File: config.mk
export PLATFORM = ihp-sg13g2
export DESIGN_NAME = uart_pkt_parser
export DESIGN_NICKNAME = d
export VERILOG_FILES = /design/src/rtl/uart_pkt_parser.sv
export SDC_FILE = /design/constraint.sdc
export NUM_CORES = 1
export LEC_CHECK = 0
export BUFFER_PORTS_ARGS = -buffer_cell sg13g2_buf_4
export CAP_MARGIN = 15
export CORE_AREA = 20 20 155 158
export DETAILED_ROUTE_END_ITERATION = 8
export DIE_AREA = 0 0 175 178
export SYNTH_ARGS = -nofsm -noshare
export SYNTH_HDL_FRONTEND = slang
export SYNTH_SLANG_ARGS = --single-unit
File: constraint.sdc
create_clock -name clk -period 2.1 [get_ports clk]
set_input_delay 0.105 -clock clk [delete_from_list [all_inputs] [get_ports clk]]
set_output_delay 0.105 -clock clk [all_outputs]
set_load 0.005 [all_outputs]
File: src/rtl/uart_pkt_parser.sv
// uart_pkt_parser
//   Deframes the received UART byte stream into packets of the form
//   SYNC, CMD, LEN, payload[LEN], CHK. Payload bytes leave through a
//   single-entry registered output. A checksum verdict is reported at the
//   end of every packet.
//
//   Optional build macro: UART_PKT_TIMEOUT_EN
//     Defined   - an inter-byte idle counter aborts a stalled packet after
//                 TIMEOUT_CYCLES clocks (err_code 3).
//     Undefined - no counter; the parser waits indefinitely in any state.
//
// Ports
//   clk, rst            system clock, asynchronous active-high reset
//   in_data/in_valid    byte stream from uart_front
//   in_ready            back to uart_front (combinational)
//   out_data/out_valid  registered payload byte stream
//   out_ready           downstream accept
//   out_last            marks the final payload byte of a packet
//   pkt_cmd/pkt_len     CMD/LEN of the current or last packet
//   pkt_start           one-cycle pulse when CMD is accepted
//   pkt_done/pkt_ok     end-of-packet pulse and checksum verdict
//   err_code            0 none, 1 checksum, 2 length, 3 timeout
//
// State table
//   S_IDLE    | hunting for SYNC_BYTE, other bytes discarded
//   S_CMD     | next byte is CMD
//   S_LEN     | next byte is LEN
//   S_PAYLOAD | forwarding LEN payload bytes
//   S_CHK     | next byte is the checksum byte
module uart_pkt_parser #(
  parameter logic [7:0] SYNC_BYTE      = 8'hA5,
  parameter int         MAX_LEN        = 64,
  parameter int         TIMEOUT_CYCLES = 640
) (
  input  logic       clk,
  input  logic       rst,
  input  logic [7:0] in_data,
  input  logic       in_valid,
  output logic       in_ready,
  output logic [7:0] out_data,
  output logic       out_valid,
  input  logic       out_ready,
  output logic       out_last,
  output logic [7:0] pkt_cmd,
  output logic [7:0] pkt_len,
  output logic       pkt_start,
  output logic       pkt_done,
  output logic       pkt_ok,
  output logic [1:0] err_code
);

  localparam logic [2:0] S_IDLE    = 3'd0;
  localparam logic [2:0] S_CMD     = 3'd1;
  localparam logic [2:0] S_LEN     = 3'd2;
  localparam logic [2:0] S_PAYLOAD = 3'd3;
  localparam logic [2:0] S_CHK     = 3'd4;

  localparam logic [7:0] MAX_LEN_B = MAX_LEN[7:0];

  logic [2:0] r_state;
  logic [7:0] r_acc;
  logic [7:0] r_cnt;

  logic       w_accept;
  logic       w_load;
  logic [7:0] w_sum;
  logic       w_timeout;

  // Payload may only be taken when the output register is free or draining.
  assign in_ready = (r_state == S_PAYLOAD) ? (!out_valid || out_ready) : 1'b1;
  assign w_accept = in_valid && in_ready;
  assign w_load   = w_accept && (r_state == S_PAYLOAD);
  assign w_sum    = r_acc + in_data;

`ifdef UART_PKT_TIMEOUT_EN
  localparam logic [15:0] TO_LAST = 16'(TIMEOUT_CYCLES - 1);

  logic [15:0] r_idle_cnt;
  logic        w_stalled;

  // A blocked output is downstream's fault, not the sender's: freeze.
  assign w_stalled = out_valid && !out_ready;
  assign w_timeout = (r_state != S_IDLE) && !w_accept && !w_stalled &&
                     (r_idle_cnt == TO_LAST);

  always_ff @(posedge clk or posedge rst) begin
    if (rst) begin
      r_idle_cnt <= 16'd0;
    end else if ((r_state == S_IDLE) || w_accept || w_timeout) begin
      r_idle_cnt <= 16'd0;
    end else if (!w_stalled) begin
      r_idle_cnt <= r_idle_cnt + 16'd1;
    end
  end
`else
  assign w_timeout = 1'b0;
`endif

  // Output skid register: load wins over drain in the same cycle.
  always_ff @(posedge clk or posedge rst) begin
    if (rst) begin
      out_data  <= 8'd0;
      out_valid <= 1'b0;
      out_last  <= 1'b0;
    end else if (w_load) begin
      out_data  <= in_data;
      out_valid <= 1'b1;
      out_last  <= (r_cnt == 8'd1);
    end else if (out_valid && out_ready) begin
      out_valid <= 1'b0;
      out_last  <= 1'b0;
    end
  end

  always_ff @(posedge clk or posedge rst) begin
    if (rst) begin
      r_state   <= S_IDLE;
      r_acc     <= 8'd0;
      r_cnt     <= 8'd0;
      pkt_cmd   <= 8'd0;
      pkt_len   <= 8'd0;
      pkt_start <= 1'b0;
      pkt_done  <= 1'b0;
      pkt_ok    <= 1'b0;
      err_code  <= 2'd0;
    end else begin
      pkt_start <= 1'b0;
      pkt_done  <= 1'b0;
      pkt_ok    <= 1'b0;
      case (r_state)
        S_IDLE: begin
          if (w_accept && (in_data == SYNC_BYTE)) r_state <= S_CMD;
        end
        S_CMD: begin
          if (w_accept) begin
            pkt_cmd   <= in_data;
            r_acc     <= in_data;
            pkt_start <= 1'b1;
            err_code  <= 2'd0;
            r_state   <= S_LEN;
          end
        end
        S_LEN: begin
          if (w_accept) begin
            pkt_len <= in_data;
            r_acc   <= w_sum;
            if (in_data > MAX_LEN_B) begin
              pkt_done <= 1'b1;
              err_code <= 2'd2;
              r_acc    <= 8'd0;
              r_state  <= S_IDLE;
            end else if (in_data == 8'd0) begin
              r_state <= S_CHK;
            end else begin
              r_cnt   <= in_data;
              r_state <= S_PAYLOAD;
            end
          end
        end
        S_PAYLOAD: begin
          if (w_accept) begin
            r_acc <= w_sum;
            r_cnt <= r_cnt - 8'd1;
            if (r_cnt == 8'd1) r_state <= S_CHK;
          end
        end
        S_CHK: begin
          // A CHK equal to SYNC_BYTE is only a checksum; no new packet starts.
          if (w_accept) begin
            pkt_done <= 1'b1;
            pkt_ok   <= (w_sum == 8'd0);
            err_code <= (w_sum == 8'd0) ? 2'd0 : 2'd1;
            r_acc    <= 8'd0;
            r_state  <= S_IDLE;
          end
        end
        default: r_state <= S_IDLE;
      endcase

      if (w_timeout) begin
        pkt_done <= 1'b1;
        pkt_ok   <= 1'b0;
        err_code <= 2'd3;
        r_acc    <= 8'd0;
        r_cnt    <= 8'd0;
        r_state  <= S_IDLE;
      end
    end
  end

endmodule

# Yosys cells after proc, flatten, opt, wreduce, memory -nomap -nowiden
# Index checks and enable logic that the tools add are counted.
[word_totals]
ff_bits = 50
latchBits = 0
mem_bits_rw = 0
rom_bits = 0
output_inout_bits = 32
mem_count = 0
[classes]
addsub = 2
n_mul = 0
n_div = 0
magnitude_cmp = 1
n_eq_ne = 15
n_shift = 0
muxes = 37
bitwise = 0
n_reduce_logical = 19
[op_table]
columns = ["op", "count"]
rows = [
  ["2-to-1 mux 8 bit", 9],
  ["one-hot mux 8 bit (4 select lines)", 1],
  ["2-to-1 mux 3 bit", 8],
  ["logical NOT 8 bit", 2],
  ["inequality test 2 bit, second input constant", 8],
  ["one-hot mux 8 bit (2 select lines)", 1],
  ["one-hot mux 3 bit (5 select lines)", 1],
  ["AND reduction 5 bit", 3],
  ["2-to-1 mux 1 bit", 11],
  ["adder 8 bit", 1],
  ["== test 8 x 1 -> 1 bit, second input constant", 1],
  ["== test 8 bit, second input constant", 1],
  ["greater-than comparator 8 x 7 -> 1 bit, second input constant", 1],
  ["2-to-1 mux 2 bit", 4],
  ["subtractor 8 x 1 -> 8 bit, second input constant", 1],
  ["== test 3 x 2 -> 1 bit, second input constant", 2],
  ["one-hot mux 2 bit (3 select lines)", 1],
  ["AND reduction 6 bit", 1],
  ["logical AND 1 bit", 4],
  ["AND reduction 2 bit", 2],
  ["nonzero test 2 bit", 2],
  ["nonzero test 4 bit", 1],
  ["== test 3 x 1 -> 1 bit, second input constant", 1],
  ["== test 3 bit, second input constant", 1],
  ["6 further kinds", 6],
]

# Longest topological paths before layout
# Gate-level depths: netlist of the first run.
[logic_depth]
depth_word = 7
mapped_depth = 10

# Worst setup path before layout of the first run
# No wires, ideal clock.
[synth_timing]
path_type = "register to register"
from = "register r_acc[1]"
to = "register pkt_ok"
arrival_time_ns = 1.363
slack_ns = 0.617
path_stages_with_launch = 10
period_less_slack_ns = 1.483
path_cell_list = "dfrbpq_1 -> buf_8 -> a22oi_1 -> o21ai_1 -> a21oi_2 -> a221oi_1 -> nand3_1 -> and3_1 -> xnor2_1 -> and4_1"
[synth_via]
elab_chain_cells = 4
[synth_rtl]
columns = ["element", "line", "text"]
rows = [
  ["from (decl)", "61", "logic [7:0] r_acc;"],
  ["from (signal assigned)", "137", "r_acc <= in_data;"],
  ["from (signal assigned)", "146", "r_acc <= w_sum;"],
  ["from (signal assigned)", "162", "r_acc <= w_sum;"],
  ["adder 8 bit", "73", "assign w_sum = r_acc + in_data;"],
  ["logical NOT 8 bit", "171", "pkt_ok <= (w_sum == 8'd0);"],
  ["2-to-1 mux 1 bit", "169", "if (w_accept) begin"],
  ["2-to-1 mux 1 bit", "130", "case (r_state)"],
  ["to (signal assigned)", "171", ""],
  ["to (decl)", "48", "output logic pkt_ok,"],
]
# No other way between the ends.
# A chain may end at the register's enable or synchronous reset.

# Worst setup path after layout of the first run
# Same ends and word-level chain as after synthesis.

==> impl_metrics.env, run 1 <==
export IMPL_status="completed"
export IMPL_r2r_cells=9
export IMPL_place_congestion=0.498
export IMPL_drc=0
export IMPL_seq_power_share_pct=55.2
export IMPL_yosysMostFrequentCell="o21ai_1"
export IMPL_die_x_um=175
export IMPL_p_leak_nw=747
export IMPL_fillers=1174
export IMPL_worst_slew_pin_transition_ps=335
export IMPL_cts_tree="done"
export IMPL_drive_gt1_share_pct=13.3
export IMPL_ant_nets=0
export IMPL_p_comb_share_pct=34.3
export IMPL_max_freq_mhz=561
export IMPL_r2r_slack_ps=320
export IMPL_synth_compound_area_share_pct=18.5
export IMPL_synth_top_cell_by_area="dfrbpq_1"
export IMPL_power_frac_clock_pct=10.5
export IMPL_die_area_um2=31200
export IMPL_postLayoutSetupSlackWorst_ps=319
export IMPL_start_kind="flip-flop"
export IMPL_grt_usage_pct=4.93
export IMPL_root_buffer="buf_4"
export IMPL_ir_drop_v=0.00546
export IMPL_yosys_area_share_simple_pct=19.1
export IMPL_num_io_pins=44
export IMPL_detail_route_iter0_violations=174
export IMPL_startpoint="r_acc[1]$_DFFE_PP0P_"
export IMPL_synthMuxAreaShare_pct=7.10
export IMPL_syn_num_nets=361
export IMPL_hold_path_class="in2reg"
export IMPL_synthCells=349
export IMPL_final_nets=429
export IMPL_syn2layout_area_growth_pct=16.1
export IMPL_wl_per_cell_um=26.6
export IMPL_start_util_pct=30.2
export IMPL_wirelength_mm=11.2
export IMPL_arrival_ps=1900
export IMPL_finalPower_mw=3.68
export IMPL_via_count=2756
export IMPL_r2r_end="pkt_ok$_DFF_PP0_"
export IMPL_synth_top_flop_cell="dfrbpq_1"
export IMPL_powerDensity_nw_per_um2=591
export IMPL_post_cts_setup_buffers=0
export IMPL_antenna_found_initial=0
export IMPL_wl_metal3_mm=5.04
export IMPL_fin_crit_ps=1780
export IMPL_synth_comb_area_leader="simple AND/OR/NAND/NOR gates"
export IMPL_seq_area_frac_synth_pct=45.7
export IMPL_fp_dieH_um=178
export IMPL_min_period_over_period_pct=84.8
export IMPL_nWellTaps=0
export IMPL_dp_hpwl_mm=8.83
export IMPL_grt_overflow_total=0
export IMPL_hold_viol=0
export IMPL_cp_required_ps=2220
export IMPL_grt_first_pass_wirelength_mm=17.4
export IMPL_num_antenna_cells=0
export IMPL_synthesis_area_um2=5360
export IMPL_r2r_start="r_acc[1]$_DFFE_PP0P_"
export IMPL_whs_ps=80.5
export IMPL_synth_xor_area_share_pct=3.79
export IMPL_synth_top_cells_by_count="o21ai_1, dfrbpq_1, nand2_1, inv_1, nor2_1"
export IMPL_drv_fanout=0
export IMPL_clk_latency_ps=240
export IMPL_crit_path_end="pkt_ok$_DFF_PP0_"
export IMPL_swShare_pct=28.1
export IMPL_ctsResizeCount=0
export IMPL_path_max_fanout=7
export IMPL_max_slew_margin_pct=86.6
export IMPL_synth_cell_types=30
export IMPL_clkSinkCount=50
export IMPL_setup_tns_ps=0
export IMPL_drt_pass1_iterations=4
export IMPL_p_int_mw=2.64
export IMPL_htree_num_levels=3
export IMPL_cts_path_max_buffers=2
export IMPL_clkSlewWorstSetupHoldPaths_ps=60
export IMPL_avgSynthCellArea_um2=15.4
export IMPL_cts_buffers=9
export IMPL_viasPerCell=6.55
export IMPL_setup_worst_path_end_class="flip-flop"
export IMPL_synth_warnings=1
export IMPL_final_max_slew_viol_count=0
export IMPL_metal2_length_mm=5.63
export IMPL_switchingPower_mw=1.04
export IMPL_synth_top_area_share_pct=45.7
export IMPL_setup_viol=0
export IMPL_yosys_top_cells_area="dfrbpq_1, o21ai_1, mux2_1, nand2_1, a21oi_1"
export IMPL_post_cts_hold_buffer_count=0
export IMPL_wl_metal4_um=516
export IMPL_maxCapViolCount=0
export IMPL_ys_ff_latch=50
export IMPL_clock_skew_ps=10.3
export IMPL_grt_start_max_net_pins=9
export IMPL_dp_cells=406
export IMPL_instances_no_fill=421
export IMPL_rows=35
export IMPL_rsz0062_at_grt="no"
export IMPL_path_class="reg2reg"
export IMPL_grt_pass1_vias=2632
export IMPL_io_buffers=43
export IMPL_coreArea_um2=17800
export IMPL_pre_cts_ws_ps=358
-- cells in the final DEF, fill, tap and decap left out, types with 7 or more instances in the layout --
cell type / netlist / layout
nand2_1: 32 / 32
xnor2_1: 10 / 10
a22oi_1: 16 / 16
nor3_1: 14 / 14
buf_4: 0 / 52
nand3_1: 9 / 9
a21o_1: 7 / 7
inv_1: 25 / 31
mux2_1: 21 / 21
a21oi_1: 21 / 21
dfrbpq_1: 50 / 50
nor2_1: 25 / 25
o21ai_1: 53 / 53
buf_1: 15 / 34
-- registers in the layout, indices dropped and copies added (netlist names) --
register	count
pkt_ok	1
r_cnt	8
err_code	2
pkt_done	1
pkt_cmd	8
out_data	8
out_valid	1
out_last	1
r_acc	8
pkt_start	1
r_state	3
pkt_len	8
-- kinds of logic after synthesis --
kind of cell	Yosys count
multiplexers	21
flip-flops	50
AND/OR/NAND/NOR	117
buffers and inverters	46
AO/OA/AOI/OAI	101
XOR/XNOR	14
-- power by group through the flow --
stage,clock network (mW),logic [mW],registers [mW]
after floorplan,0,0.796,1.99
after global placement,0,1.26,2.05
after detailed placement,0,1.27,2.05
after CTS,0.397,1.28,2.04
after global routing,0.435,1.40,2.07
final,0.386,1.26,2.03
-- stage by stage --
stage | util, % | instance area, µm²
after floorplan | - | 5360
after global placement | 34.1 | 6070
after detailed placement | 34.1 | 6070
after CTS | 35.0 | 6230
after global routing | 35.0 | 6230
final | 35.0 | 6230
-- layout make-up --
| type | count | area (µm²) | share of cell area [%] |
|---|---|---|---|
| repair buffers | 78 | 880 | 14.1 |
| clock buffers | 9 | 131 | 2.10 |
| clock inverters | 6 | 32.7 | 0.524 |
| inverters | 25 | 136 | 2.18 |
| multi-input cells | 253 | 2600 | 41.7 |
| flip-flops and latches | 50 | 2450 | 39.3 |
-- how the worst min path moves through the flow --
stage / slack, ps / startpoint / depth (start not counted) / to
floorplan: 260 / pkt_done$_DFF_PP0_ / 0 / pkt_done
global placement: 280 / pkt_cmd[3]$_DFFE_PP0P_ / 2 / pkt_cmd[3]$_DFFE_PP0P_
detailed placement: 280 / pkt_cmd[7]$_DFFE_PP0P_ / 2 / pkt_cmd[7]$_DFFE_PP0P_
CTS: 70 / in_data[7] / 2 / out_data[7]$_DFFE_PP0P_
global route: 60 / in_data[7] / 2 / out_data[7]$_DFFE_PP0P_
finish: 80 / in_data[7] / 2 / out_data[7]$_DFFE_PP0P_
-- routing by layer --
layer	share of wire, %	GRT usage, %	vias up
Metal5	0	0	-
Metal4	4.6	0.0885	0
Metal3	45	7.76	91
Metal2	50	12.5	1266
Metal1	-	-	1399
-- critical path, stage by stage, from the launching register on --
cell and delay (ps):
dfrbpq_1 210, buf_1 140, nor2_1 110, o21ai_1 190, a21oi_2 120, a221oi_1 320
nand3_1 160, and3_1 130, xnor2_1 90, and4_1 170
(Power assumes the default switching activity.)
==> inputs of run 2 (changes only) <==
Clock period 2.1 ns to 1.6 ns, I/O delays scaled along.
==> run 2 against run 1 <==
  * Die area stayed put
  * Utilization increased by 0.85 points
  * Largest cell class unchanged
  * Hold slack got worse by 18 ps
  * Largest power group unchanged
  * Routed wire length up 4.2%
  * Non-clock buffer count is 20 higher
  * Global-route usage grew 0.19 points
  * Register-to-register slack worse by 290 ps
  * Power grew 34%
  * Design area increased by 2.4%
==> impl_metrics.env, run 2 (synthesis results as in run 1) <==
export IMPL_htree_num_levels=3
export IMPL_cts_tree="done"
export IMPL_viasPerCell=6.34
export IMPL_hold_viol=0
export IMPL_wl_per_cell_um=26.4
export IMPL_instances_no_fill=441
export IMPL_cts_buffers=9
export IMPL_place_congestion=0.506
export IMPL_drc=0
export IMPL_drt_pass1_iterations=4
export IMPL_ir_drop_v=0.00413
export IMPL_hold_path_class="in2reg"
export IMPL_dp_cells=418
export IMPL_antenna_found_initial=0
export IMPL_status="completed"
export IMPL_min_period_over_period_pct=98.0
export IMPL_final_max_slew_viol_count=0
export IMPL_dpl_cell_area_um2=6150
export IMPL_slowest_stage="dfrbpq_1"
export IMPL_dp_hpwl_mm=9.13
export IMPL_coreArea_um2=17800
export IMPL_maxCapViolCount=0
export IMPL_grt_start_max_net_pins=9
export IMPL_num_antenna_cells=0
export IMPL_via_count=2794
export IMPL_root_buffer="buf_4"
export IMPL_worst_slew_pin_transition_ps=271
export IMPL_whs_ps=62.4
export IMPL_max_slew_margin_pct=89.2
export IMPL_p_leak_nw=740
export IMPL_syn2layout_area_growth_pct=18.9
export IMPL_clkSlewWorstSetupHoldPaths_ps=60
export IMPL_clk_latency_ps=240
export IMPL_setup_tns_ps=0
export IMPL_arrival_ps=1680
export IMPL_ant_nets=0
export IMPL_path_class="reg2reg"
export IMPL_path_max_fanout=5
export IMPL_cp_required_ps=1710
export IMPL_fp_dieH_um=178
export IMPL_r2r_slack_ps=30
export IMPL_drv_fanout=0
export IMPL_pre_cts_ws_ps=68.7
export IMPL_io_buffers=43
export IMPL_max_stage_delay_ps=230
export IMPL_drive_gt1_share_pct=13.4
export IMPL_final_nets=449
export IMPL_final_cell_area_um2=6380
export IMPL_finalPower_mw=4.93
export IMPL_nWellTaps=0
export IMPL_num_io_pins=44
export IMPL_die_area_um2=31200
export IMPL_setup_worst_path_end_class="flip-flop"
export IMPL_grt_usage_pct=5.12
export IMPL_setup_viol=0
export IMPL_postLayoutSetupSlackWorst_ps=32.6
export IMPL_max_freq_mhz=638
export IMPL_timing_critical_path_buf_inv=2
export IMPL_wirelength_mm=11.7
export IMPL_fin_util_pct=35.9
export IMPL_start_util_pct=30.2
export IMPL_start_kind="flip-flop"
export IMPL_fin_crit_ps=1570
export IMPL_detail_route_iter0_violations=154
export IMPL_grt_overflow_total=0
export IMPL_final_cell_mix="o21ai_1, buf_1, buf_4, dfrbpq_1, nand2_1"
export IMPL_crit_family="simple AND/OR/NAND/NOR gates"
export IMPL_clock_skew_ps=9.62
export IMPL_die_x_um=175
export IMPL_powerDensity_nw_per_um2=773
export IMPL_rows=35
export IMPL_cts_path_max_buffers=2
export IMPL_clkSinkCount=50
export IMPL_crit_chain="and2_1, a221oi_1, buf_2, o21ai_1, buf_1, a21o_1, a22oi_1, nor2_1, and3_1, and4_1"
export IMPL_grt_pass1_vias=2740
export IMPL_grt_first_pass_wirelength_mm=18.2
==> run 2: cell types whose count changed in the layout (fill, tap and decap cells not counted) <==
cell	before	now
inv_2	0	1
dfrbpq_1	50	49
buf_2	1	2
dfrbpq_2	0	1
inv_1	31	30
buf_1	34	53
==> run 2: where the power goes <==
| part | switching, mW | internal (mW) |
|---|---|---|
| registers | 0.278 | 2.40 |
| logic | 0.843 | 0.905 |
| clock network | 0.282 | 0.219 |
| total | 1.40 | 3.52 |
==> run 2: worst paths after layout <==
path,endpoint,startpoint,cells past startpoint
setup / recovery,pkt_ok$_DFF_PP0_,r_acc[0]$_DFFE_PP0P_,10
hold / removal,out_data[7]$_DFFE_PP0P_,in_data[7],2
setup reg to reg,pkt_ok$_DFF_PP0_,r_acc[0]$_DFFE_PP0P_,10
hold reg to reg,out_data[3]$_DFFE_PP0P_,out_data[3]$_DFFE_PP0P_,2
max in group asynchronous,pkt_len[6]$_DFFE_PP0P_,rst,4
min in group asynchronous,pkt_done$_DFF_PP0_,rst,2
==> run 2: layout make-up <==
cell class / instances / area (µm²)
Timing Repair Buffer: 98 / 1030
Sequential cell: 50 / 2450
Multi-Input combinational cell: 253 / 2600
Clock buffer: 9 / 131
Fill cell: 1178 / 11400
Clock inverter: 6 / 32.7
Inverter: 25 / 138
==> run 2: layer usage <==
metal | up-vias | wire [µm] | part of all wire, % | GRT usage, %
Metal5 | - | 44 | 0.38 | 0
Metal4 | 5 | 602 | 5.2 | 0.0443
Metal3 | 102 | 5200 | 45 | 8.17
Metal2 | 1252 | 5800 | 50 | 12.9
Metal1 | 1435 | - | - | -
==> run 2: repair_timing <==
item	4_1_cts	5_1_grt
setup buffers	0	8
resized for setup	0	3
hold buffers	0	0
setup endpoints to repair	0	4
==> inputs of run 3 (changes only) <==
==> constraint.sdc (replaced) <==
create_clock -name clk -period 1.6 [get_ports clk]
set_input_delay 0.16 -clock clk [delete_from_list [all_inputs] [get_ports clk]]
set_output_delay 0.16 -clock clk [all_outputs]
set_load 0.005 [all_outputs]
==> run 3 against run 2 <==
  * First-iteration DRC count grew 17%
  * Power shrank 0.27%
  * Clock skew grew 1.9 ps
  * Combinational power is essentially flat
  * Critical path depth shrank 1
  * Highest routed layer is now Metal4
  * Largest power group unchanged
  * Global-route usage is essentially flat
  * Die area is the same
  * Largest cell class unchanged
  * Register-to-register slack lost 20 ps
  * Setup slack lost 25 ps
  * Sequential share of layout area shrank 0.21 points
  * Non-clock buffer count grew 3
  * Clock power grew 2%
==> impl_metrics.env, run 3 (synthesis results as in run 1) <==
export IMPL_p_leak_nw=741
export IMPL_die_x_um=175
export IMPL_htree_num_levels=3
export IMPL_setup_tns_ps=0
export IMPL_fillers=1148
export IMPL_instances_no_fill=444
export IMPL_grt_usage_pct=5.08
export IMPL_grt_pass1_vias=2761
export IMPL_ir_drop_v=0.00499
export IMPL_nWellTaps=0
export IMPL_dp_cells=422
export IMPL_viasPerCell=6.30
export IMPL_clk_latency_ps=240
export IMPL_max_stage_delay_ps=220
export IMPL_syn2layout_area_growth_pct=19.6
export IMPL_start_kind="flip-flop"
export IMPL_grt_start_max_net_pins=9
export IMPL_final_max_slew_viol_count=0
export IMPL_cp_required_ps=1710
export IMPL_slowest_stage="dfrbpq_2"
export IMPL_die_area_um2=31200
export IMPL_drc=0
export IMPL_via_count=2798
export IMPL_powerDensity_nw_per_um2=766
export IMPL_grt_busiest_layer="Metal2"
export IMPL_drv_fanout=0
export IMPL_ant_nets=0
export IMPL_drive_gt1_share_pct=14.6
export IMPL_arrival_ps=1710
export IMPL_path_class="reg2reg"
export IMPL_grt_overflow_total=0
export IMPL_dp_hpwl_mm=8.97
export IMPL_rsz0062_at_grt="yes"
export IMPL_detail_route_iter0_violations=180
export IMPL_worst_slew_pin_transition_ps=258
export IMPL_fp_dieH_um=178
export IMPL_io_buffers=43
export IMPL_setup_worst_path_end_class="flip-flop"
export IMPL_crit_chain="buf_2, nor2_1, o21ai_1, a21oi_2, a221oi_1, nand3_1, and3_1, xnor2_1, and4_1"
export IMPL_cts_tree="done"
export IMPL_final_nets=452
export IMPL_grt_first_pass_wirelength_mm=18.1
export IMPL_fin_crit_ps=1590
export IMPL_hold_viol=0
export IMPL_place_congestion=0.494
export IMPL_rows=35
export IMPL_hold_path_class="in2reg"
export IMPL_start_util_pct=30.2
export IMPL_drt_pass1_iterations=4
export IMPL_gr_usage_metal4_pct=0.192
export IMPL_maxCapViolCount=0
export IMPL_path_max_fanout=6
export IMPL_final_cell_mix="o21ai_1, buf_4, buf_1, dfrbpq_1"
export IMPL_cts_path_max_buffers=2
export IMPL_layout_commonest_cell="o21ai_1"
export IMPL_post_cts_hold_buffer_count=0
export IMPL_max_freq_mhz=628
export IMPL_clkSinkCount=50
export IMPL_clkSlewWorstSetupHoldPaths_ps=60
export IMPL_wirelength_mm=11.4
export IMPL_fin_util_pct=36.1
export IMPL_antenna_found_initial=0
export IMPL_grt_metal3_usage_pct=8.38
export IMPL_num_io_pins=44
export IMPL_cts_buffers=9
export IMPL_coreArea_um2=17800
export IMPL_root_buffer="buf_4"
export IMPL_clock_skew_ps=11.6
export IMPL_grt_metal2_usage_pct=12.2
export IMPL_min_period_over_period_pct=99.5
export IMPL_max_slew_margin_pct=89.7
export IMPL_setup_viol=0
export IMPL_status="completed"
export IMPL_wl_per_cell_um=25.8
export IMPL_num_antenna_cells=0
run 3: worst paths after layout:
check,slack [ps],from,endpoint,cells after the start
setup / recovery,8,r_acc[1]$_DFFE_PP0P_,pkt_ok$_DFF_PP0_,9
hold / removal,130,in_data[5],out_data[5]$_DFFE_PP0P_,2
setup reg to reg,8,r_acc[1]$_DFFE_PP0P_,pkt_ok$_DFF_PP0_,9
hold reg to reg,290,out_data[3]$_DFFE_PP0P_,out_data[3]$_DFFE_PP0P_,2
max in group asynchronous,990,rst,r_cnt[2]$_DFFE_PP0P_,4
min in group asynchronous,150,rst,pkt_len[2]$_DFFE_PP0P_,2
run 3: power breakdown:
group	switching [mW]	internal, mW
registers	0.274	2.40
logic	0.825	0.904
clock network	0.294	0.219
run 3: cell type report:
cell class,count,area [µm²],share of cell area (%)
sequential,50,2450,38.2
clock inverter,6,32.7,0.509
timing repair buffer,101,1060,16.5
clock buffer,9,131,2.04
inverter,25,136,2.12
multi-input combinational,253,2600,40.6
run 3: repair_timing:
item                                    CTS  global route
setup buffers                             0             7
endpoints found under the setup margin    0             4
resized for setup                         0             5
run 3: per-stage QoR:
step	total power [mW]	cell area, µm²	hold WS, ps	worst slack, ps
5_1_grt	5.22	6410	120	-68.3
3_5_place_dp	4.40	6190	278	47.0
2_1_floorplan	3.66	5360	270	117
4_1_cts	4.92	6350	127	24.8
6_report	4.92	6410	133	7.69
3_3_place_gp	4.37	6190	279	74.3
run 3: metal layers:
layer   up-vias  routed length (µm)
Metal5        -                   0
Metal4        0                 641
Metal3       90                5290
Metal2     1264                5510
Metal1     1444                   -
run 3: critical path, delay by kind of cell (launching register included):
| kind | cells | cell delay, ps |
|---|---|---|
| xor+xnor | 1 | 100 |
| flops | 1 | 220 |
| buf+inv | 1 | 100 |
| compound gates | 3 | 560 |
| simple gates | 4 | 490 |
